[src/rtl/button_irq_ctrl.sv]
// -----------------------------------------------------------------------------
// button_irq_ctrl
//   Push-button conditioner and prioritised interrupt source.
//   Each raw button goes through a 2-flop synchroniser and a counter-based
//   debouncer. Each debounced rising edge on an enabled channel latches a
//   pending bit. A two-state arbiter raises one request for the lowest-index
//   pending channel and keeps it until the handler acks it.
//
//   Ports
//     clk, rst     : clock, synchronous active-high reset
//     btn_raw      : asynchronous raw button levels, 1 = pressed
//     en_mask      : per-channel interrupt enable
//     irq_ack      : one-cycle acknowledge from the handler
//     irq, irq_id  : level request and the channel it refers to
//     pending      : latched presses not yet acknowledged
//     overrun      : sticky, a press arrived while the channel was pending
//     btn_state    : debounced button levels
//     dbg_state    : arbiter state (0 = IDLE, 1 = REQ)
//
//   Handshake: irq is a level that rises one cycle after the arbiter sees a
//   pending bit in IDLE. irq_id is stable for the whole time irq=1. The
//   request retires on the edge where irq_ack=1 is sampled with irq=1; irq
//   then stays low for exactly one cycle before any next request. irq_ack
//   sampled while irq=0 has no effect.
// -----------------------------------------------------------------------------
module button_irq_ctrl #(
  parameter int NUM_BTN         = 8,
  parameter int DEBOUNCE_CYCLES = 1000,
  parameter int CNT_W           = 10,
  parameter int ID_W            = 3
) (
  input  logic               clk,
  input  logic               rst,
  input  logic [NUM_BTN-1:0] btn_raw,
  input  logic [NUM_BTN-1:0] en_mask,
  input  logic               irq_ack,
  output logic               irq,
  output logic [ID_W-1:0]    irq_id,
  output logic [NUM_BTN-1:0] pending,
  output logic [NUM_BTN-1:0] overrun,
  output logic [NUM_BTN-1:0] btn_state,
  output logic               dbg_state
);

  localparam logic [CNT_W-1:0] CNT_LAST = CNT_W'(DEBOUNCE_CYCLES - 1);

  typedef enum logic {S_IDLE = 1'b0, S_REQ = 1'b1} arb_state_t;

  logic [NUM_BTN-1:0] sync1_q, sync1_d;
  logic [NUM_BTN-1:0] sync2_q, sync2_d;
  logic [CNT_W-1:0]   cnt_q [NUM_BTN];
  logic [CNT_W-1:0]   cnt_d [NUM_BTN];
  logic [NUM_BTN-1:0] btn_state_q, btn_state_d;
  logic [NUM_BTN-1:0] btn_prev_q, btn_prev_d;
  logic [NUM_BTN-1:0] pending_q, pending_d;
  logic [NUM_BTN-1:0] overrun_q, overrun_d;
  logic [ID_W-1:0]    irq_id_q, irq_id_d;
  arb_state_t         state_q, state_d;

  logic [NUM_BTN-1:0] press;
  logic [ID_W-1:0]    lowest_id;
  logic               ack_clr;

  // ---------------------------------------------------------------------------
  // Synchroniser and debounce
  // ---------------------------------------------------------------------------
  always_comb begin
    sync1_d     = btn_raw;
    sync2_d     = sync1_q;
    btn_state_d = btn_state_q;
    btn_prev_d  = btn_state_q;
    for (int i = 0; i < NUM_BTN; i++) begin
      cnt_d[i] = cnt_q[i];
      if (sync2_q[i] == btn_state_q[i]) begin
        // Any return to the accepted level restarts the stability count.
        cnt_d[i] = '0;
      end else if (cnt_q[i] == CNT_LAST) begin
        btn_state_d[i] = sync2_q[i];
        cnt_d[i]       = '0;
      end else begin
        cnt_d[i] = cnt_q[i] + 1'b1;
      end
    end
  end

  // Registered compare: a press is a debounced 0->1 seen one cycle after it.
  assign press = btn_state_q & ~btn_prev_q;

  // ---------------------------------------------------------------------------
  // Pending / overrun
  // ---------------------------------------------------------------------------
  assign ack_clr = (state_q == S_REQ) && irq_ack;

  always_comb begin
    pending_d = pending_q;
    overrun_d = overrun_q;
    for (int i = 0; i < NUM_BTN; i++) begin
      if (ack_clr && (irq_id_q == ID_W'(i))) begin
        pending_d[i] = 1'b0;
        overrun_d[i] = 1'b0;
        // Set wins over the ack clear; the press is not counted as overrun
        // because the old request is being retired in this same cycle.
        if (press[i] && en_mask[i]) pending_d[i] = 1'b1;
      end else if (press[i] && en_mask[i]) begin
        if (pending_q[i]) overrun_d[i] = 1'b1;
        pending_d[i] = 1'b1;
      end
    end
  end

  // ---------------------------------------------------------------------------
  // Arbiter FSM: next state
  // ---------------------------------------------------------------------------
  always_comb begin
    lowest_id = '0;
    for (int i = NUM_BTN - 1; i >= 0; i--) begin
      if (pending_q[i]) lowest_id = ID_W'(i);
    end
  end

  always_comb begin
    state_d  = state_q;
    irq_id_d = irq_id_q;
    case (state_q)
      S_IDLE: begin
        if (|pending_q) begin
          state_d  = S_REQ;
          irq_id_d = lowest_id;
        end
      end
      S_REQ: begin
        if (irq_ack) state_d = S_IDLE;
      end
      default: state_d = S_IDLE;
    endcase
  end

  // ---------------------------------------------------------------------------
  // Arbiter FSM: outputs
  // ---------------------------------------------------------------------------
  always_comb begin
    irq       = (state_q == S_REQ);
    dbg_state = state_q;
  end

  assign irq_id    = irq_id_q;
  assign pending   = pending_q;
  assign overrun   = overrun_q;
  assign btn_state = btn_state_q;

  // ---------------------------------------------------------------------------
  // State registers
  // ---------------------------------------------------------------------------
  always_ff @(posedge clk) begin
    if (rst) begin
      sync1_q     <= '0;
      sync2_q     <= '0;
      btn_state_q <= '0;
      btn_prev_q  <= '0;
      pending_q   <= '0;
      overrun_q   <= '0;
      irq_id_q    <= '0;
      state_q     <= S_IDLE;
      for (int i = 0; i < NUM_BTN; i++) cnt_q[i] <= '0;
    end else begin
      sync1_q     <= sync1_d;
      sync2_q     <= sync2_d;
      btn_state_q <= btn_state_d;
      btn_prev_q  <= btn_prev_d;
      pending_q   <= pending_d;
      overrun_q   <= overrun_d;
      irq_id_q    <= irq_id_d;
      state_q     <= state_d;
      for (int i = 0; i < NUM_BTN; i++) cnt_q[i] <= cnt_d[i];
    end
  end

endmodule

[config.mk]
export PLATFORM = asap7
export DESIGN_NAME = button_irq_ctrl
export DESIGN_NICKNAME = d
export VERILOG_FILES = /design/src/rtl/button_irq_ctrl.sv
export SDC_FILE = /design/constraint.sdc
export NUM_CORES = 1
export LEC_CHECK = 0
export ABC_AREA = 1
export BUFFER_PORTS_ARGS = -buffer_cell BUFx4_ASAP7_75t_R
export CORE_UTILIZATION = 60
export CORNER = TC
export CTS_CLUSTER_DIAMETER = 10
export DETAILED_ROUTE_END_ITERATION = 8
export PLACE_DENSITY = 0.77
export SLEW_MARGIN = 20
export SYNTH_ARGS = -nofsm -noshare
export SYNTH_HDL_FRONTEND = slang
export SYNTH_SLANG_ARGS = --single-unit
[constraint.sdc]
# times in ps, capacitances in fF
create_clock -name clk -period 470 [get_ports clk]
set_input_delay 47 -clock clk [delete_from_list [all_inputs] [get_ports clk]]
set_output_delay 47 -clock clk [all_outputs]
set_load 2 [all_outputs]
[asap7_excerpts/config.mk]
# Some lines of asap7/config.mk
# The design's config.mk overrides what is set with ?=.
export DONT_USE_CELLS          = *x1p*_ASAP7* *xp*_ASAP7*
export DONT_USE_CELLS          += SDF* ICG*
export PLACE_DENSITY ?= 0.60
export MIN_ROUTING_LAYER       ?= M2
export MIN_CLK_ROUTING_LAYER   ?= M4
export MAX_ROUTING_LAYER       ?= M7
[asap7_excerpts/tech.lef]
# Some lines of asap7/lef/asap7_tech_1x_201209.lef
LAYER M2
  TYPE ROUTING ;
  DIRECTION HORIZONTAL ;
  WIDTH 0.018 ;
  PITCH 0.045 0.036 ;
END M2
LAYER M3
  TYPE ROUTING ;
  DIRECTION VERTICAL ;
  PITCH 0.036 ;
  WIDTH 0.018 ;
END M3
LAYER M4
  TYPE ROUTING ;
  DIRECTION HORIZONTAL ;
  PITCH 0.048 ;
  WIDTH 0.024 ;
END M4
LAYER M5
  TYPE ROUTING ;
  DIRECTION VERTICAL ;
  PITCH 0.048 ;
  WIDTH 0.024 ;
END M5
LAYER M6
  TYPE ROUTING ;
  DIRECTION HORIZONTAL ;
  PITCH 0.064 ;
  WIDTH 0.032 ;
END M6
LAYER M7
  TYPE ROUTING ;
  DIRECTION VERTICAL ;
  PITCH 0.064 ;
  WIDTH 0.032 ;
  TYPE ROUTING ;
  DIRECTION VERTICAL ;
END M7
# Some lines of asap7/lef/asap7sc7p5t_28_R_1x_220121a.lef
SITE asap7sc7p5t
  CLASS CORE ;
  SIZE 0.054 BY 0.270 ;
END asap7sc7p5t
[asap7_excerpts/setRC.tcl]
# Some lines of asap7/setRC.tcl
# Resistance in kohm and capacitance in fF, per um of wire. Final timing uses extracted values instead.
set_layer_rc -layer M2 -resistance 4.62311E-02 -capacitance 1.84542E-01
set_layer_rc -layer M3 -resistance 3.63251E-02 -capacitance 1.53955E-01
set_layer_rc -layer M4 -resistance 2.03083E-02 -capacitance 1.89434E-01
set_layer_rc -layer M5 -resistance 1.93005E-02 -capacitance 1.71593E-01
set_layer_rc -layer M6 -resistance 1.18619E-02 -capacitance 1.76146E-01
set_layer_rc -layer M7 -resistance 1.25311E-02 -capacitance 1.47030E-01
set_wire_rc -signal -resistance 3.23151E-02 -capacitance 1.73323E-01
set_wire_rc -clock -resistance 5.13971E-02 -capacitance 1.44549E-01
[asap7_excerpts/cells.lib]
/* Excerpt of the cell library that the flow read, with its values unchanged. Cells: for some kinds
   of gate, the type with the most instances after synthesis of run 1. It also covers part of the
   worst setup path after layout of run 1. Delay tables are given for some arcs of that path, cut to
   the rows and columns near its slews and loads. Further tables are examples, with their first few
   index points only. Units and nominal conditions, the same in each file, are given once.
   Everything else is left out. */
/* asap7/lib/NLDM/asap7sc7p5t_INVBUF_RVT_TT_nldm_220122.lib.gz */
library (asap7sc7p5t_INVBUF_RVT_TT_nldm_211120) {
  delay_model : table_lookup;
  capacitive_load_unit (1,ff);
  leakage_power_unit : "1pW";
  time_unit : "1ps";
  voltage_unit : "1V";
  nom_temperature : 25;
  nom_voltage : 0.7;
  operating_conditions (PVT_0P7V_25C) {
    process : 1;
    temperature : 25;
    voltage : 0.7;
  }
  lu_table_template (delay_template_7x7_x1) {
    variable_1 : input_net_transition;
    variable_2 : total_output_net_capacitance;
  }
  cell (BUFx4_ASAP7_75t_R) {
    area : 0.10206;
    pin (Y) {
      direction : output;
      function : "A";
      timing () {
        related_pin : "A";
        timing_sense : positive_unate;
        timing_type : combinational;
        cell_rise (delay_template_7x7_x1) {
          index_1 ("40, 80");
          index_2 ("2.88, 5.76");
          values ( \
            "35.6106, 39.4194", \
            "45.6689, 49.6695" \
          );
        }
      }
    }
    pin (A) {
      direction : input;
      capacitance : 0.538751;
    }
  }
  cell (INVx1_ASAP7_75t_R) {
    area : 0.04374;
    leakage_power () {
      value : 51.1588;
    }
    pin (Y) {
      direction : output;
      function : "!A";
      timing () {
        related_pin : "A";
        timing_sense : negative_unate;
        timing_type : combinational;
        cell_rise (delay_template_7x7_x1) {
          index_1 ("20, 40");
          index_2 ("5.76, 11.52, 23.04");
          values ( \
            "32.4575, 55.0418, 100.506", \
            "39.9619, 62.513, 107.798" \
          );
        }
      }
    }
    pin (A) {
      direction : input;
      capacitance : 0.619928;
    }
  }
}
/* asap7/lib/NLDM/asap7sc7p5t_SEQ_RVT_TT_nldm_220123.lib */
library (asap7sc7p5t_SEQ_RVT_TT_nldm_220123) {
  lu_table_template (delay_template_7x7) {
    variable_1 : input_net_transition;
    variable_2 : total_output_net_capacitance;
  }
  power_lut_template (passive_power_template_7x1) {
    variable_1 : input_transition_time;
  }
  cell (DFFHQNx1_ASAP7_75t_R) {
    area : 0.2916;
    leakage_power () {
      value : 229.737;
    }
    pin (QN) {
      direction : output;
      function : "IQN";
      timing () {
        related_pin : "CLK";
        timing_sense : non_unate;
        timing_type : rising_edge;
        cell_fall (delay_template_7x7) {
          index_1 ("5, 10, 20");
          index_2 ("1.44, 2.88, 5.76");
          values ( \
            "50.6291, 58.9449, 71.3712", \
            "52.3665, 60.6831, 73.1098", \
            "55.6394, 63.9543, 76.3841" \
          );
        }
      }
    }
    pin (CLK) {
      direction : input;
      capacitance : 0.474736;
      internal_power () {
        when : "(!D * !QN)";
        fall_power (passive_power_template_7x1) {
          index_1 ("5, 10, 20");
          values ( \
            "0.573837, 0.570405, 0.564506" \
          );
        }
      }
    }
    pin (D) {
      direction : input;
      capacitance : 0.558822;
    }
    ff (IQN,IQNN) {
      clocked_on : "CLK";
      next_state : "!D";
    }
  }
}
/* asap7/lib/NLDM/asap7sc7p5t_SIMPLE_RVT_TT_nldm_211120.lib.gz */
library (asap7sc7p5t_SIMPLE_RVT_TT_nldm_211120) {
  cell (AND3x1_ASAP7_75t_R) {
    area : 0.08748;
    leakage_power () {
      value : 100.76;
    }
    pin (Y) {
      direction : output;
      function : "(A * B * C)";
    }
    pin (A) {
      direction : input;
      capacitance : 0.589755;
    }
    pin (B) {
      direction : input;
      capacitance : 0.553015;
    }
    pin (C) {
      direction : input;
      capacitance : 0.55229;
    }
  }
  cell (NAND2x1_ASAP7_75t_R) {
    area : 0.08748;
    leakage_power () {
      value : 91.2355;
    }
    pin (Y) {
      direction : output;
      function : "(!A) + (!B)";
    }
    pin (A) {
      direction : input;
      capacitance : 0.990183;
    }
    pin (B) {
      direction : input;
      capacitance : 0.990331;
    }
  }
  cell (NOR2x1_ASAP7_75t_R) {
    area : 0.08748;
    leakage_power () {
      value : 82.0628;
    }
    pin (Y) {
      direction : output;
      function : "(!A * !B)";
    }
    pin (A) {
      direction : input;
      capacitance : 1.00136;
    }
    pin (B) {
      direction : input;
      capacitance : 1.01718;
    }
  }
}
Cells and area after synthesis of run 1, for the excerpt's cell types
instances and area
  cell              count  area of all instances (um^2)
  DFFHQNx1          132    38.491
  INVx1             99     4.330
  NOR2x1            86     7.523
  NAND2x1           79     6.911
  AND3x1            53     4.636
  other types (20)  220    24.494
  total             669    86.386

Cell delays on the worst setup path of the routed design of run 1
With extracted wires. A load is pins plus wire; the timer also models wire resistance, so a delay can differ from the table's value at that load.

start of the path
  path kind = reg2out
  launch clock arrival = 82.1 ps

arcs
  cell      timing arc  edge in and out  input wire delay (ps)  input slew (ps)  fanout  load capacitance (fF)  cell delay (ps)  arrival at the output (ps)
  DFFHQNx1  CLK->QN     rise->fall       0.0                    14.6             4       2.63                   60.7             142.8
  INVx1     A->Y        fall->rise       0.1                    33.7             6       5.97                   38.2             181.1
  BUFx4     A->Y        rise->rise       0.5                    59.0             1       2.18                   39.4             221.0

end of the path
  arrival = 221.2 ps
  required time = 423.0 ps
  setup slack = 201.8 ps

==> flow_summary.toml, run 1 <==
[outcome]
status = "finished, final reports clean"

[clocking]
tritoncts = "built"
root_buffer = "BUFx4"
clock-sinks = 132
htree_levels = 4
cts_buffer_depth = 2
cts_setup_buffers = 0
numCtsBuffers = 17
insertion_delay_ps = 83
clkTransAtPathRegs_ps = 15
post_cts_resize_count = 0
ctsHoldBuffers = 9

[finish]
syn_to_final_growth_pct = 15.5
fin_nets = 755
drive_above_1_share_pct = 21.1
diodes = 0

[pwr]
vdd_drop_max_mv = 2.90
power_density_nw_per_um2 = 7450
p_leak_nw = 91.2

[min_path]
hold_end = "dbg_state$_SDFF_PP0_"
hold_path_class = "input pin to register"
hold_depth = 3
worstHoldStart = "irq_ack"

[yosys]
async_reset_ff_share_pct = 0
netlist_area_um2 = 86.4
yosysTopAreaCell = "DFFHQNx1"
synth_cell_types = 25
synthCells = 669
ys_ff_latch = 132
yosysWarnings = 1
ys_seq_area_share_pct = 44.6
yosys-top-cells-count = "DFFHQNx1, INVx1, NOR2x1"
synth_fp_nets = 688
synthFlopType = "DFFHQNx1"
yosysMostFrequentCell = "DFFHQNx1"
synthTopCellsByArea = "DFFHQNx1, NOR2x1, NAND2x1, AOI21x1, AND3x1"
synth_top_area_share_pct = 44.6
syn_avg_cell_area_um2 = 0.129

[timing]
finalSetupViolations = 0
setup_tns_ps = 0
fmax_mhz = 3730
max-slew-margin-rel_pct = 70.5
hold_viol_final = 0
holdWs_ps = 4.82
final_max_slew_viol_count = 0
period_share_pct = 57.1
grt_setup_unrepaired = "no"
finClkSkew_ps = 4.73
min_period_ps = 268
tightestPinTransition_ps = 94.2

[grt]
grt-ovfl-total = 0
grt.total_usage_pct = 8.29
grt_pass1_vias = 5153
grt_start_max_net_pins = 36
grt_pass1_wl_um = 2130

[worst_setup_path]
r2r-start = "cnt_q[1][24]$_SDFF_PP0_"
worstSetupPathType = "register to output port"
ff2ff_path_depth = 6
cp.required_ps = 423
r2r_end = "cnt_q[1][25]$_SDFF_PP0_"
startpoint_type = "register"
worst_setup_path_end_kind = "output port"
r2r_setup_slack_ps = 231
crit_arrival_ps = 221
crit_fanout = 6

[detailed_routing]
drt-wirelength-per-cell_um = 1.48
totalWireLength_um = 1240
via_per_inst = 6.21
vias = 5195
ant_nets = 0
first_iter_violations = 70
drt_first_pass_iters = 3
route.detailed.drc = 0

[floorplanning]
rows = 44
core_area_um2 = 142
start_util_pct = 60.9
die_y_um = 14.0
die_w_um = 14.0
dieArea_um2 = 196
num_io_pins = 48

[flow_run]
maxCapViolCount = 0

[placement]
place_hpwl_um = 949
place.port_buffers = 47
globalplace.congestion = 0.562
kinds of logic after synthesis:
kind of cell / synth area share, %
and+or+nand+nor: 32.5
DFF: 44.6
buffers and inverters: 6.26
AOI/OAI and AO/OA: 14.2
xor gates and xnor gates: 2.41
worst max path at each step:
stage / start / slack (ps) / cells past startpoint / to
floorplan: cnt_q[1][24]$_SDFF_PP0_ / 246 / 6 / cnt_q[1][21]$_SDFF_PP0_
global placement: rst / 168 / 7 / cnt_q[0][35]$_SDFF_PP0_
detailed placement: rst / 162 / 7 / cnt_q[0][35]$_SDFF_PP0_
CTS: dbg_state$_SDFF_PP0_ / 200 / 2 / irq
global route: dbg_state$_SDFF_PP0_ / 191 / 2 / irq
finish: dbg_state$_SDFF_PP0_ / 202 / 2 / irq
power by group:
group	switching, W	total, W	internal, W
sequential	0.00000213	0.000338	0.000336
combinational	0.0000100	0.0000187	0.00000862
clock	0.000137	0.000386	0.000249
cell type report:
| class | count | area (um2) |
|---|---|---|
| Timing Repair Buffer | 56 | 5.45 |
| Multi-Input combinational cell | 424 | 42.5 |
| Clock buffer | 24 | 5.41 |
| Inverter | 105 | 4.74 |
| Sequential cell | 132 | 38.5 |
| Tap cell | 88 | 2.57 |
| Fill cell | 717 | 42.0 |
| Clock inverter | 8 | 0.612 |
sequential cells by signal (all words and copies together), names as in the netlist:
name        flops
dbg_state       1
sync2_q         8
cnt_q          80
overrun         8
btn_prev_q      8
btn_state       8
irq_id          3
sync1_q         8
pending         8
per-layer routing:
layer / global-route usage (%) / wire length, um / vias to the layer above
M1: - / - / 2254
M2: 18.3 / 527 / 2755
M3: 16.3 / 598 / 140
M4: 2.85 / 73 / 46
M5: 3.20 / 41 / 0
M6: 0 / 0 / 0
M7: 0 / 0 / -
metrics by stage:
step	total power (W)	instance area (um2)	util [%]	setup WS, ps	std cells
floorplan	0.000361	86.4	-	246	669
global placement	0.000366	93.1	65.7	168	796
detailed placement	0.000366	93.1	65.7	162	796
CTS	0.000748	99.8	70.4	200	837
global route	0.000759	99.8	70.4	191	837
finish	0.000743	99.8	70.4	202	837
critical path, stage by stage (launching register included):
cell and delay (ps):
DFFHQNx1 61, INVx1 38, BUFx4 39
layout by cell type, fill, tap and decap left out, drive strengths merged, types with 15 or more instances in the layout:
| cell type | netlist | layout |
|---|---|---|
| OAI21 | 33 | 33 |
| DFFHQN | 132 | 132 |
| AO21 | 21 | 21 |
| AOI21 | 43 | 43 |
| NOR2 | 88 | 88 |
| NAND2 | 79 | 79 |
| INV | 105 | 113 |
| AND3 | 53 | 53 |
| OR3 | 15 | 15 |
| BUF | 8 | 80 |
| NAND3 | 15 | 15 |
| AND2 | 33 | 33 |
Note: power is estimated with default switching activity, not from simulation.
==> run 2, diff against run 1 <==
ABC_AREA = 0   (was 1)
PLACE_DENSITY = 0.78   (was 0.77)
clock period = 280 ps   (was 470 ps; I/O delays follow)
==> run 2 against run 1 <==
Net effect:
- largest power group unchanged
- clock-buffer cell count increased by 4
- synthesized cell count down 20%
- design area down 7.3%
- first-iteration DRC count up 76%
- die area fell by 8.6%
- setup slack worse by 180 ps
- register-to-register slack lost 210 ps
- core utilization increased by 3.3 points
- sequential cell count did not move
==> flow_summary.toml, run 2 <==
[outcome]
status = "finished, final reports clean"

[worst_setup_path]
r2r_setup_slack_ps = 24
crit_arrival_ps = 332
crit_fanout = 7
crit_family = "simple AND/OR/NAND/NOR gates"
slowest_delay_ps = 67
path_buf_inv = 0
startpoint_type = "register"
crit_path_top_delay_cell = "DFFHQNx1"
cp.required_ps = 356
worstSetupPathType = "register to register"
worst_setup_path_end_kind = "register"
worstPathCellList = "OR3x1 > OR5x2 > AND2x4 > OA211x2"

[finish]
diodes = 0
regMostFlops = "cnt_q"
final_cell_area_um2 = 92.5
final_cell_mix = "DFFHQNx1, AND3x1, BUFx4"
drive_above_1_share_pct = 35.1
syn_to_final_growth_pct = 18.9
multiInputGateArea_um2 = 37.0
seqCellArea_um2 = 38.5
largest_reg_flops = 80
fin_nets = 640
nFillCells = 622
fin_cells = 715
final_common_cell = "DFFHQNx1"

[detailed_routing]
route.detailed.drc = 0
vias = 4788
first_iter_violations = 123
wl_m2_um = 501
ant_nets = 0
via_per_inst = 6.70
route.m3.wl_um = 569
drt-wirelength-per-cell_um = 1.65
drt_first_pass_iters = 4
wl_m4_um = 77
totalWireLength_um = 1180
maxUsedRoutingLayer = "M5"

[pwr]
vdd_drop_max_mv = 5.97
power_density_nw_per_um2 = 13200
p_leak_nw = 89.9

[placement]
dp_cells = 658
place.port_buffers = 47
globalplace.congestion = 0.553
dpl-instance-area_um2 = 84.8
place_hpwl_um = 844

[yosys]
synthTopCellsByArea = "DFFHQNx1, AND3x1, XOR2x2, NAND2x1, AND2x2"
yosysMostFrequentCell = "DFFHQNx1"
syn_avg_cell_area_um2 = 0.146
async_reset_ff_share_pct = 0
synthCells = 534
synth_cell_types = 26
synthFlopType = "DFFHQNx1"
yosysWarnings = 1
synth_fp_nets = 553
netlist_area_um2 = 77.8
yosysTopAreaCell = "DFFHQNx1"
yosys-top-cells-count = "DFFHQNx1, AND3x1, NAND2x1"
ys_ff_latch = 132
synth_top_area_share_pct = 49.5
ys_seq_area_share_pct = 49.5

[floorplanning]
num_io_pins = 48
rows = 41
die_w_um = 13.4
start_util_pct = 61.9
core_area_um2 = 126
dieArea_um2 = 179
die_y_um = 13.4

[clocking]
numCtsBuffers = 17
clkTransAtPathRegs_ps = 14
cts_setup_buffers = 0
cts_buffer_depth = 2
root_buffer = "BUFx4"
htree_levels = 4
tritoncts = "built"
insertion_delay_ps = 84
clock-sinks = 132

[grt]
grt.total_usage_pct = 8.51
grt_start_max_net_pins = 39
grt-ovfl-total = 0
grt_pass1_wl_um = 1980
grt_pass1_vias = 4601

[min_path]
hold_path_class = "input pin to register"

[timing]
max-slew-margin-rel_pct = 68.3
finalSetupViolations = 0
min_period_ps = 256
final_max_slew_viol_count = 0
hold_viol_final = 0
grt_setup_unrepaired = "no"
fmax_mhz = 3900
setup_tns_ps = 0
period_share_pct = 91.6
finClkSkew_ps = 6.55
tightestPinTransition_ps = 101

[flow_run]
maxCapViolCount = 0
==> run 2: area by class of cell <==
class / instances / share of cell area [%]
flip-flops and latches: 132 / 41.6
multi-input cells: 357 / 40.0
clock buffers: 28 / 5.96
repair buffers: 79 / 7.93
clock inverters: 3 / 0.268
well taps: 82 / 2.59
inverters: 34 / 1.62
==> run 2: logic make-up (layout without fill, tap and decap cells) <==
family	count (synthesis)	after routing	synth area share (%)
and+or+nand+nor	271	271	33.6
xor gates and xnor gates	26	26	5.36
AOI/OAI and AO/OA	60	60	8.55
DFF	132	132	49.5
buffers and inverters	45	144	2.94
==> run 2: worst register-to-register path, delay by kind of cell (launching register included) <==
family,cells,stage delay [ps]
compound gates,1,38
simple gates,3,144
flops,1,67
==> run 2: where the power goes <==
group	internal (W)	total [W]	switching (W)
combinational	0.0000191	0.0000332	0.0000141
clock	0.000405	0.000622	0.000217
sequential	0.000565	0.000568	0.00000348
total	0.000989	0.00122	0.000234
==> run 2: routing by layer <==
layer  vias to the layer above  GRT usage (%)
M1                        2020              -
M2                        2540           19.1
M3                         184           16.4
M4                          44           3.41
M5                           0           3.05
M6                           0              0
M7                           -              0
==> run 2: path summary, 6_finish.rpt <==
path | start | to | cells after the start
worst max-delay path | cnt_q[1][20]$_SDFF_PP0_ | cnt_q[1][29]$_SDFF_PP0_ | 4
worst min-delay path | btn_raw[0] | sync1_q[0]$_SDFF_PP0_ | 4
worst max register to register | cnt_q[1][20]$_SDFF_PP0_ | cnt_q[1][29]$_SDFF_PP0_ | 4
worst min register to register | sync1_q[4]$_SDFF_PP0_ | sync2_q[4]$_SDFF_PP0_ | 1
==> run 2: through the flow <==
| step | hold slack [ps] | setup WS, ps | utilization [%] | power [W] |
|---|---|---|---|---|
| detailed placement | 49.1 | 25.9 | 67.5 | 0.000612 |
| CTS | 2.28 | 5.35 | 73.6 | 0.00123 |
| finish | 5.05 | 23.6 | 73.6 | 0.00122 |
| global route | 0.209 | 17.3 | 73.6 | 0.00125 |
| global placement | 49.0 | 29.1 | 67.5 | 0.000612 |
| floorplan | 34.0 | 30.7 | - | 0.000602 |
==> run 2: repair_timing <==
item	in CTS	in global routing
endpoints found under the setup margin	0	2
hold buffers	25	1
endpoints found under the hold margin	18	1
resized for setup	0	1
==> run 3, diff against run 2 <==
BUFFER_PORTS_ARGS = not set   (was -buffer_cell BUFx4_ASAP7_75t_R)
DONT_BUFFER_PORTS = 1   (was not set)
PLACE_DENSITY = 0.74   (was 0.78)
==> run 3 against run 2 <==
Net effect:
- critical path depth is the same
- clock-buffer cell count shrank 1
- global-route usage about the same
- register-to-register slack got worse by 2 ps
- combinational power down 5%
- highest routed layer unchanged
- maximum frequency shrank 0.58%
- critical endpoint unchanged
- critical path type unchanged
- via count is 1.0% lower
- worst hold slack improved by 1.7 ps
- sequential cell count stayed put
- non-clock buffer count shrank 12
- wire length down 1.1%
- sequential share of layout area grew 1.3 points
==> flow_summary.toml, run 3 (synthesis gave the netlist of run 2 again) <==
[timing]
fmax_mhz = 3880
setup_tns_ps = 0
tightestPinTransition_ps = 241
max-slew-margin-rel_pct = 24.7
finalSetupViolations = 0
grt_setup_unrepaired = "no"
fin_ws_ps = 22.1
final_max_slew_viol_count = 0
period_share_pct = 92.1
finClkSkew_ps = 11.4
hold_viol_final = 0
min_period_ps = 258

[floorplanning]
rows = 41
num_io_pins = 48
die_y_um = 13.4
start_util_pct = 61.9
core_area_um2 = 126
dieArea_um2 = 179
die_w_um = 13.4

[worst_setup_path]
cp.required_ps = 359
slowest_delay_ps = 68
crit_family = "simple AND/OR/NAND/NOR gates"
crit_fanout = 7
path_buf_inv = 0
worst_setup_path_end_kind = "register"
crit_path_top_delay_cell = "OR5x2"
crit_arrival_ps = 337
worstSetupPathType = "register to register"
startpoint_type = "register"
worstPathCellList = "OR3x1 > OR5x2 > AND2x4 > OA211x2"

[clocking]
insertion_delay_ps = 88
clkTransAtPathRegs_ps = 15
htree_levels = 4
root_buffer = "BUFx4"
tritoncts = "built"
numCtsBuffers = 17
cts_buffer_depth = 2
clock-sinks = 132
cts_setup_buffers = 0

[pwr]
p_leak_nw = 83.4
power.total_w = 0.00117
power_density_nw_per_um2 = 13100
vdd_drop_max_mv = 4.53

[finish]
final_common_cell = "DFFHQNx1"
final_cell_mix = "DFFHQNx1, AND3x1, BUFx2"
nFillCells = 587
drive_above_1_share_pct = 33.8
diodes = 0
largest_reg_flops = 80
utilization_pct = 71.4
fin_cells = 704
regMostFlops = "cnt_q"
fin_nets = 628
syn_to_final_growth_pct = 15.2

[flow_run]
maxCapViolCount = 0

[grt]
grt_start_max_net_pins = 40
grt.total_usage_pct = 8.51
grt_pass1_vias = 4484
grt-ovfl-total = 0
grt_pass1_wl_um = 1960

[min_path]
hold_path_class = "input pin to register"

[detailed_routing]
drt_first_pass_iters = 4
totalWireLength_um = 1170
wl_m4_um = 114
via_per_inst = 6.73
ant_nets = 0
vias = 4738
drt-wirelength-per-cell_um = 1.66
first_iter_violations = 113
route.detailed.drc = 0
wl_m2_um = 479
route.m3.wl_um = 538

[placement]
pre_cts_slack_ps = 26.0
place.port_buffers = 0
globalplace.congestion = 0.526
dp_cells = 613
place_hpwl_um = 815

[outcome]
status = "finished, final reports clean"
[run 3: cell types whose count changed in the layout (fill, tap and decap cells not counted), sizes merged]
cell  change
BUF      -13
INV       +2
[run 3: area by class of cell]
class | instances | area [um2] | share of cell area (%)
flip-flops and latches | 132 | 38.5 | 43.0
well taps | 82 | 2.39 | 2.67
inverters | 34 | 1.49 | 1.66
repair buffers | 67 | 5.00 | 5.58
multi-input cells | 357 | 37.0 | 41.3
clock buffers | 27 | 4.88 | 5.45
clock inverters | 5 | 0.365 | 0.407
[run 3: timing repair]
item                                   in CTS  in global routing
endpoints found under the hold margin      50                  6
hold buffers                               55                  4
resized for setup                           0                  0
[run 3: metrics by stage]
| stage | hold slack (ps) | area [um2] |
|---|---|---|
| floorplan | 34.0 | 77.8 |
| global placement | 28.1 | 80.0 |
| detailed placement | 28.4 | 80.0 |
| CTS | 0.849 | 89.3 |
| global route | 2.60 | 89.6 |
| finish | 6.70 | 89.6 |
[run 3: worst reg2reg max path, stage by stage, from the launching register on]
cell and delay [ps]:
DFFHQNx1 67, OR3x1 47, OR5x2 68, AND2x4 31
OA211x2 38
[run 3: worst paths after layout]
path,startpoint,to,slack (ps),depth (start not counted)
hold / removal,en_mask[4],pending[4]$_SDFFE_PP0P_,7,5
setup / recovery,cnt_q[1][20]$_SDFF_PP0_,cnt_q[1][29]$_SDFF_PP0_,22,4
hold reg to reg,sync1_q[4]$_SDFF_PP0_,sync2_q[4]$_SDFF_PP0_,44,1
setup reg to reg,cnt_q[1][20]$_SDFF_PP0_,cnt_q[1][29]$_SDFF_PP0_,22,4
[run 3: power breakdown]
| group | internal, W | switching (W) |
|---|---|---|
| logic | 0.0000171 | 0.0000143 |
| clock network | 0.000354 | 0.000216 |
| registers | 0.000565 | 0.00000335 |
[run 3: layer usage]
| layer | share of wire (%) | global-route usage, % |
|---|---|---|
| M2 | 41 | 18.4 |
| M7 | 0 | 0 |
| M5 | 3.1 | 3.17 |
| M4 | 9.8 | 5.02 |
| M6 | 0 | 0 |
| M3 | 46 | 15.6 |
